[src/rtl/cpu_pkg.sv]
// Datapath-wide register-file constants, shared by the control unit,
// the write-register mux and the register file.
package cpu_pkg;

    localparam int unsigned REG_ADDR_W = 5;
    localparam int unsigned REG_DATA_W = 32;
    localparam int unsigned NUM_REGS   = 2 ** REG_ADDR_W;
    localparam logic [REG_ADDR_W-1:0] REG_ZERO = 5'd0;

    typedef logic [REG_ADDR_W-1:0] reg_addr_t;
    typedef logic [REG_DATA_W-1:0] reg_data_t;

endpackage : cpu_pkg

[src/rtl/decoder_5to32.sv]
// Register-index to one-hot write-enable decoder (demux direction of the
// write-register mux); the enable gates every output so an unknown index is inert.
module decoder_5to32
    import cpu_pkg::*;
#(
    parameter int unsigned ADDR_W = REG_ADDR_W
) (
    input  logic [ADDR_W-1:0]      idx,
    input  logic                   en,
    output logic [2**ADDR_W-1:0]   out
);

    always_comb begin
        out = '0;
        if (en) begin
            out[idx] = 1'b1;
        end
    end

endmodule : decoder_5to32

[src/rtl/register_file_wb.sv]
// Write-back register file: clocked one-hot write port, two asynchronous
// read ports, hard-wired $zero and optional same-cycle write-to-read bypass.
module register_file_wb
    import cpu_pkg::*;
#(
    parameter int unsigned DATA_W = REG_DATA_W,
    parameter int unsigned ADDR_W = REG_ADDR_W,
    parameter bit          BYPASS = 1'b1
) (
    input  logic              clk,
    input  logic              reset,
    input  logic [ADDR_W-1:0] read_reg1,
    input  logic [ADDR_W-1:0] read_reg2,
    input  logic [ADDR_W-1:0] write_reg,
    input  logic [DATA_W-1:0] write_data,
    input  logic              reg_write,
    output logic [DATA_W-1:0] read_data1,
    output logic [DATA_W-1:0] read_data2
);

    localparam int unsigned DEPTH = 2 ** ADDR_W;
    localparam logic [ADDR_W-1:0] ZERO_IDX = ADDR_W'(REG_ZERO);

    logic [DATA_W-1:0] r_regs [DEPTH];
    logic [DEPTH-1:0]  w_we;
    logic              w_wr_en;

    // Reset has priority, so the decoder is gated off while it is asserted.
    assign w_wr_en = reg_write & ~reset;

    decoder_5to32 #(
        .ADDR_W (ADDR_W)
    ) u_dec (
        .idx (write_reg),
        .en  (w_wr_en),
        .out (w_we)
    );

    always_ff @(posedge clk) begin
        for (int unsigned i = 0; i < DEPTH; i++) begin
            if (reset || i == 0) begin
                r_regs[i] <= '0;
            end else if (w_we[i]) begin
                r_regs[i] <= write_data;
            end
        end
    end

    always_comb begin
        read_data1 = '0;
        if (!reset && read_reg1 != ZERO_IDX) begin
            if (BYPASS && reg_write && write_reg == read_reg1) begin
                read_data1 = write_data;
            end else begin
                read_data1 = r_regs[read_reg1];
            end
        end
    end

    always_comb begin
        read_data2 = '0;
        if (!reset && read_reg2 != ZERO_IDX) begin
            if (BYPASS && reg_write && write_reg == read_reg2) begin
                read_data2 = write_data;
            end else begin
                read_data2 = r_regs[read_reg2];
            end
        end
    end

endmodule : register_file_wb

[config.mk]
export PLATFORM = ihp-sg13g2
export DESIGN_NAME = register_file_wb
export DESIGN_NICKNAME = d
export VERILOG_FILES = /design/src/rtl/cpu_pkg.sv /design/src/rtl/decoder_5to32.sv /design/src/rtl/register_file_wb.sv
export SDC_FILE = /design/constraint.sdc
export NUM_CORES = 2
export LEC_CHECK = 0
export BUFFER_PORTS_ARGS = -buffer_cell sg13g2_buf_2
export CAP_MARGIN = 10
export CORE_UTILIZATION = 35
export CTS_CLUSTER_SIZE = 5
export DETAILED_ROUTE_END_ITERATION = 10
export PLACE_DENSITY = 0.54
export REMOVE_ABC_BUFFERS = 1
export SLEW_MARGIN = 10
export SYNTH_ARGS = -nofsm -noshare
export SYNTH_HDL_FRONTEND = slang
export SYNTH_SLANG_ARGS = --single-unit
[constraint.sdc]
create_clock -name clk -period 1.7 [get_ports clk]
set_input_delay 0.255 -clock clk [delete_from_list [all_inputs] [get_ports clk]]
set_output_delay 0.255 -clock clk [all_outputs]
set_load 0.05 [all_outputs]
# Word-level counts from Yosys, hierarchy flattened
# Memory sizes are Yosys's and may differ from the RTL's.
# Cells that the tools add are included.
[word_totals]
regBits = 0
ramBits = 1024
inputBits = 50
output_inout_bits = 64
word_cells = 179
memories = 1
[memory_table]
columns = ["name", "words", "word_bits", "rd", "rd_clocked_by_memory_dff", "write_ports", "line", "source"]
rows = [
  ["r_regs", 32, 32, 2, 0, 32, "register_file_wb.sv:24", "logic [DATA_W-1:0] r_regs [DEPTH];"],
]
[op_classes]
n_lt_le_gt_ge = 2
eq_ne = 2
muxes = 133
bitwise = 33
n_reduce_logical = 8
[ops]
columns = ["cell", "n"]
rows = [
  ["32-bit 2-to-1 mux", 36],
  ["1-bit 2-to-1 mux", 96],
  ["1-bit bitwise OR", 31],
  ["5-bit equality test", 2],
  ["5-bit nonzero test", 2],
  ["5-bit by 6-bit less-than comparator with 1-bit output, second input constant", 1],
  ["1-bit demux with 5-bit select", 1],
  ["5-bit by 1-bit greater-or-equal comparator with 1-bit output, second input constant", 1],
  ["1-bit logical AND", 5],
  ["1-bit bitwise AND", 1],
  ["1-bit logical NOT", 1],
  ["1-bit NOT", 1],
]

# Logic depth before layout (Yosys ltp)
[logic_depth]
ltp_word = 9
mapped_depth = 10
mapped_depth_nobuf = 6

# Modules after synthesis
# From an unflattened synthesis, not the netlist that was laid out.
[hier_totals]
hier_cells = 6206
hier_area_um2 = 108903.8
[by_module_without_submodules]
columns = ["module", "instances", "cells_each", "area_per_inst_um2", "seq_area_each_um2"]
rows = [
  ["register_file_wb", 1, 6159, 108374.0, 48596.9],
  ["decoder_5to32", 1, 47, 529.8, 0.0],
]

# Worst setup path after synthesis
# Ideal clock, no wire load.
[synth_path]
path_kind = "input to output"
startpoint = "input write_reg[4]"
endpoint = "output read_data1[15]"
t_arrival_ns = 1.508
t_required_ns = 1.445
slack_ns = -0.063
cell_stages = 9
path_buffers = 4
path_cell_list = "buf_16 -> xor2_1 -> nor4_2 -> and2_1 -> buf_8 -> nor2_1 -> buf_4 -> buf_8 -> a221oi_1"
[synth_between]
elab_chain_cells = 4
[synth_rtl]
columns = ["element", "line", "source"]
rows = [
  ["start, declared", "register_file_wb.sv:14", "input logic [ADDR_W-1:0] write_reg,"],
  ["5-bit equality test", "register_file_wb.sv:52", "if (BYPASS && reg_write && write_reg == read_reg1) begin"],
  ["1-bit logical AND", "register_file_wb.sv:52", ""],
  ["32-bit 2-to-1 mux", "register_file_wb.sv:52", ""],
  ["32-bit 2-to-1 mux", "register_file_wb.sv:51", "if (!reset && read_reg1 != ZERO_IDX) begin"],
  ["end, declared", "register_file_wb.sv:17", "output logic [DATA_W-1:0] read_data1,"],
]
# No other way between the ends.

# Worst setup path in the final report
[layout_path]
startpoint = "input read_reg1[1]"
endpoint = "output read_data1[18]"
[layout_between]
elab_chain_cells = 4
word_cells_on_any_way = 7
cone_classes = "1 x eq/ne; 2 x mux; 3 x reduce/logical; 1 x memory"
[layout_rtl]
columns = ["element", "line", "source"]
rows = [
  ["start, declared", "register_file_wb.sv:12", "input logic [ADDR_W-1:0] read_reg1,"],
  ["parallel branches: the longest is 3 deep, another holds memory 32 x 32 bit", "-", ""],
  ["32-bit 2-to-1 mux (*)", "register_file_wb.sv:51", ""],
]
# Mark *: on every way between the ends.

==> summary.md <==
| Metric | Value |
|---|---|
| Design Power | `slightly below 70 mW` |
| Die Wd | `between 600 and 700 microns` |
| Crit start category | `primary input` |
| Mapped Area | `112000 sq um` |
| PortBufs | `113` |
| Commonest non-fill, non-tap cells in the layout | `1082 x o21ai_1, 1057 x nand2b_1, 992 x tiehi` |
| H-tree depth | `5` |
| CP peak stage delay | `roughly 0.40 ns` |
| Sequential-to-total area share from yosys stat | `43.3%` |
| Clock latency on the worst-skew pair | `0.45 ns` |
| Largest net degree at the start of global routing | `17` |
| Antenna violations before repair | `2` |
| Status | `finished, violations left` |
| # setup viols final | `64` |
| Hold slack | `0.0918 ns` |
| Int Pwr | `56.7 mW` |
| R2R Path End | `r_regs[1][4]` |
| Final WL | `308000 microns` |
| DRC | `0` |
| Clock power share | `45.2%` |
| CP Class | `primary input to primary output` |
| Worst-case clock buffer depth | `4` |
| Violated checks | `max-fanout violations, negative setup slack` |
| RSZ-0062 raised after global routing | `true` |
| Switch share | `17.4%` |
| Pwr Density | `472 nW/um^2` |
| Synthesized area per cell | `18.5 sq um` |
| Die area | `362000 sq um` |
| First-pass GRT wire length | `437000 microns` |
| Clock sinks | `992` |
| Clock period minus worst slack | `a little over 2 ns` |
| R2R depth | `4` |
| Slew at the pin closest to its max-slew limit | `0.468 ns` |
| Flop-to-flop setup slack | `1.07 ns` |
| Die height | `601 microns` |
| Crit-path cells | `buf_4 -> buf_16 -> inv_2 -> buf_4 -> buf_2 -> mux2_1 -> a22oi_1 -> a221oi_1 -> buf_2 -> buf_8` |
| YS warnings | `1` |
| Required time worst endpoint | `1.44 ns` |
| Core Rows | `149` |
| Layout Skew | `0 ns` |
| Post-synth cell types | `38` |
| Hpwl dp | `240000 microns` |
| Top cells by area, synth | `dfrbpq_1 43%, mux4_1 14%, o21ai_1 8.7%` |
| Worst r2r src | `r_regs[1][4]` |
| Cell count after synthesis | `6078` |
| Fmax | `0.485 GHz` |
| Slew headroom | `81.3%` |
| Min-delay worst type | `primary input to register` |
| Clk pin slew, worst setup/hold paths | `around 0.020 ns` |
| Reg with most FFs | `r_regs` |
| Commonest non-fill, non-tap cell in the layout | `o21ai_1` |
| Setup WS pre-CTS | `-0.721 ns` |
| Via/cell ratio | `about 6.3` |
| Largest fanout on the critical path | `8` |
| Post-synth top area share | `a little over two fifths` |
| Post-Place Cell Area | `128000 sq um` |
| Total gr overflow | `0` |
| Routed len/inst | `between 30 and 40 microns` |
| Top Ports | `114` |
| Final nets | `8271` |
| Crit end category | `primary output` |
| CTS Buf Count | `roughly 250` |
| Flops & latches, synth | `992` |
| Fraction of layout instances using a drive strength above 1 | `19.1%` |
| Part of the power in combinational logic | `8.2%` |
| Top flop regs | `r_regs x992` |
| CP Data Arrival Time | `1.81 ns` |
| Fill count | `around 18000` |
| Final WS setup | `-0.360 ns` |
| ANT nets after route | `0` |
| Max-cap violation count | `0` |
| CTS tree | `done` |
| Initial Util | `approximately a third` |
| Maximum VDD drop | `16.6 mV` |
| Ys flop type | `dfrbpq_1` |
| Total GRT Usage | `between 10% and 20%` |
| Final GP Congestion | `0.479` |
| Max Slew Vio Count | `0` |
| Pre-Repair DR Iteration Count | `5` |
| # Taps | `0` |
| Tcrit/Tclk final | `121%` |
| Number of global-route vias before repair | `between 50000 and 60000` |
| Seq pwr share | `46.6%` |
| Slowest cell on the critical path | `a221oi_1` |
| Area growth from synthesis to layout | `29.7%` |
| Synth area leader | `dfrbpq_1` |
| Drt first-iter violations | `3300` |
| Net Sw Power | `11.9 mW` |
| Setup crit end | `read_data1[18]` |
| Vias post-DR | `just over 50000` |
| Max reg flops | `992` |
| Fin area | `146000 sq um` |
| Pleak | `12000 nW` |
| Max-fanout violation count | `2` |
| Critical path startpoint | `read_reg1[1]` |
| Core Footprint | `319000 sq um` |
| Clk root buf | `buf_16` |
| Hold violation total from the final report | `0` |
==> kinds of logic (layout without fill, tap and decap cells) <==
family | after synthesis | after routing | synth area share, %
AO/OA/AOI/OAI | 1358 | 1358 | 11.8
XOR/XNOR | 10 | 10 | 0.129
buffers and inverters | 723 | 1881 | 9.57
flip-flops | 992 | 992 | 43.3
multiplexers | 611 | 611 | 17.3
other | 1 | 998 | 0.00647
AND/OR/NAND/NOR | 2383 | 2383 | 17.9
==> Yosys cell counts (6+ instances only) <==
library cell	count
buf_1	267
buf_8	234
mux2_1	192
nor3_1	22
a22oi_1	79
buf_2	61
a221oi_1	119
buf_4	129
nand2_2	31
buf_16	17
dfrbpq_1	992
a21oi_1	39
nand2b_1	1058
and3_1	19
or2_1	39
xnor2_1	6
inv_1	13
nor2_1	136
nor4_1	34
a21o_1	39
o21ai_1	1082
nor4_2	12
nor2_2	14
mux4_1	419
and4_1	7
nand2_1	979
nor2b_1	10
==> critical path: cells and delay by family <==
kind / cells / cell delay [ns]
buffers and inverters: 7 / 0.92
AO/OA/AOI/OAI: 2 / 0.50
multiplexers: 1 / 0.11
==> worst min path at each step <==
stage | startpoint | to | slack [ns] | cells after the start
6_report | write_data[17] | r_regs[24][17] | 0.09 | 3
5_1_grt | write_data[18] | r_regs[2][18] | 0.002 | 3
4_1_cts | write_data[18] | r_regs[2][18] | 0.001 | 3
3_5_place_dp | r_regs[16][2] | r_regs[16][2] | 0.30 | 2
3_3_place_gp | r_regs[3][14] | r_regs[3][14] | 0.30 | 2
2_1_floorplan | r_regs[29][30] | r_regs[29][30] | 0.28 | 2
==> routing by layer <==
layer	track usage [%]	routed length, microns	share of wire, %	vias to the layer above
Metal1	-	-	-	25800
Metal3	17.9	141000	46	1388
Metal5	0	31	0.010	-
Metal4	0.358	11600	3.8	4
Metal2	25.2	156000	51	24300
==> power groups by stage <==
stage          Sequential (mW)  Combinational, mW  Clock, mW
4_1_cts                   32.0               5.44       31.1
5_1_grt                   32.0               5.92       32.1
3_3_place_gp              32.2               5.02          0
6_report                  32.0               5.62       31.0
3_5_place_dp              32.2               5.03          0
2_1_floorplan             32.1               2.28          0
==> cell type report <==
cell class              count  area [sq um]  share of cell area (%)
tie cells                 992          7200                    4.95
repair buffers           1610         24200                    16.6
inverters                  15          90.7                  0.0623
flip-flops and latches    992         49000                    33.6
diodes                      6          32.7                  0.0224
clock buffers             256         11600                    7.96
multi-input cells        4362         53500                    36.8
==> stage by stage <==
step	cells	util [%]	TNS, ns
4_1_cts	8178	45.2	-13.77
6_report	8233	45.7	-11.19
2_1_floorplan	6361	-	-405.02
3_3_place_gp	7831	40.3	-40.33
5_1_grt	8233	45.7	-20.46
3_5_place_dp	7833	40.3	-44.93
==> what timing repair did <==
action                                 4_1_cts  5_1_grt
setup buffers                               82       58
hold buffers                                20        1
endpoints found under the hold margin       54        1
pin swaps                                  160      142
cloned                                       0        0
resized for setup                          525      164
setup endpoints to repair                   64       64
(Power assumes the default switching activity.)
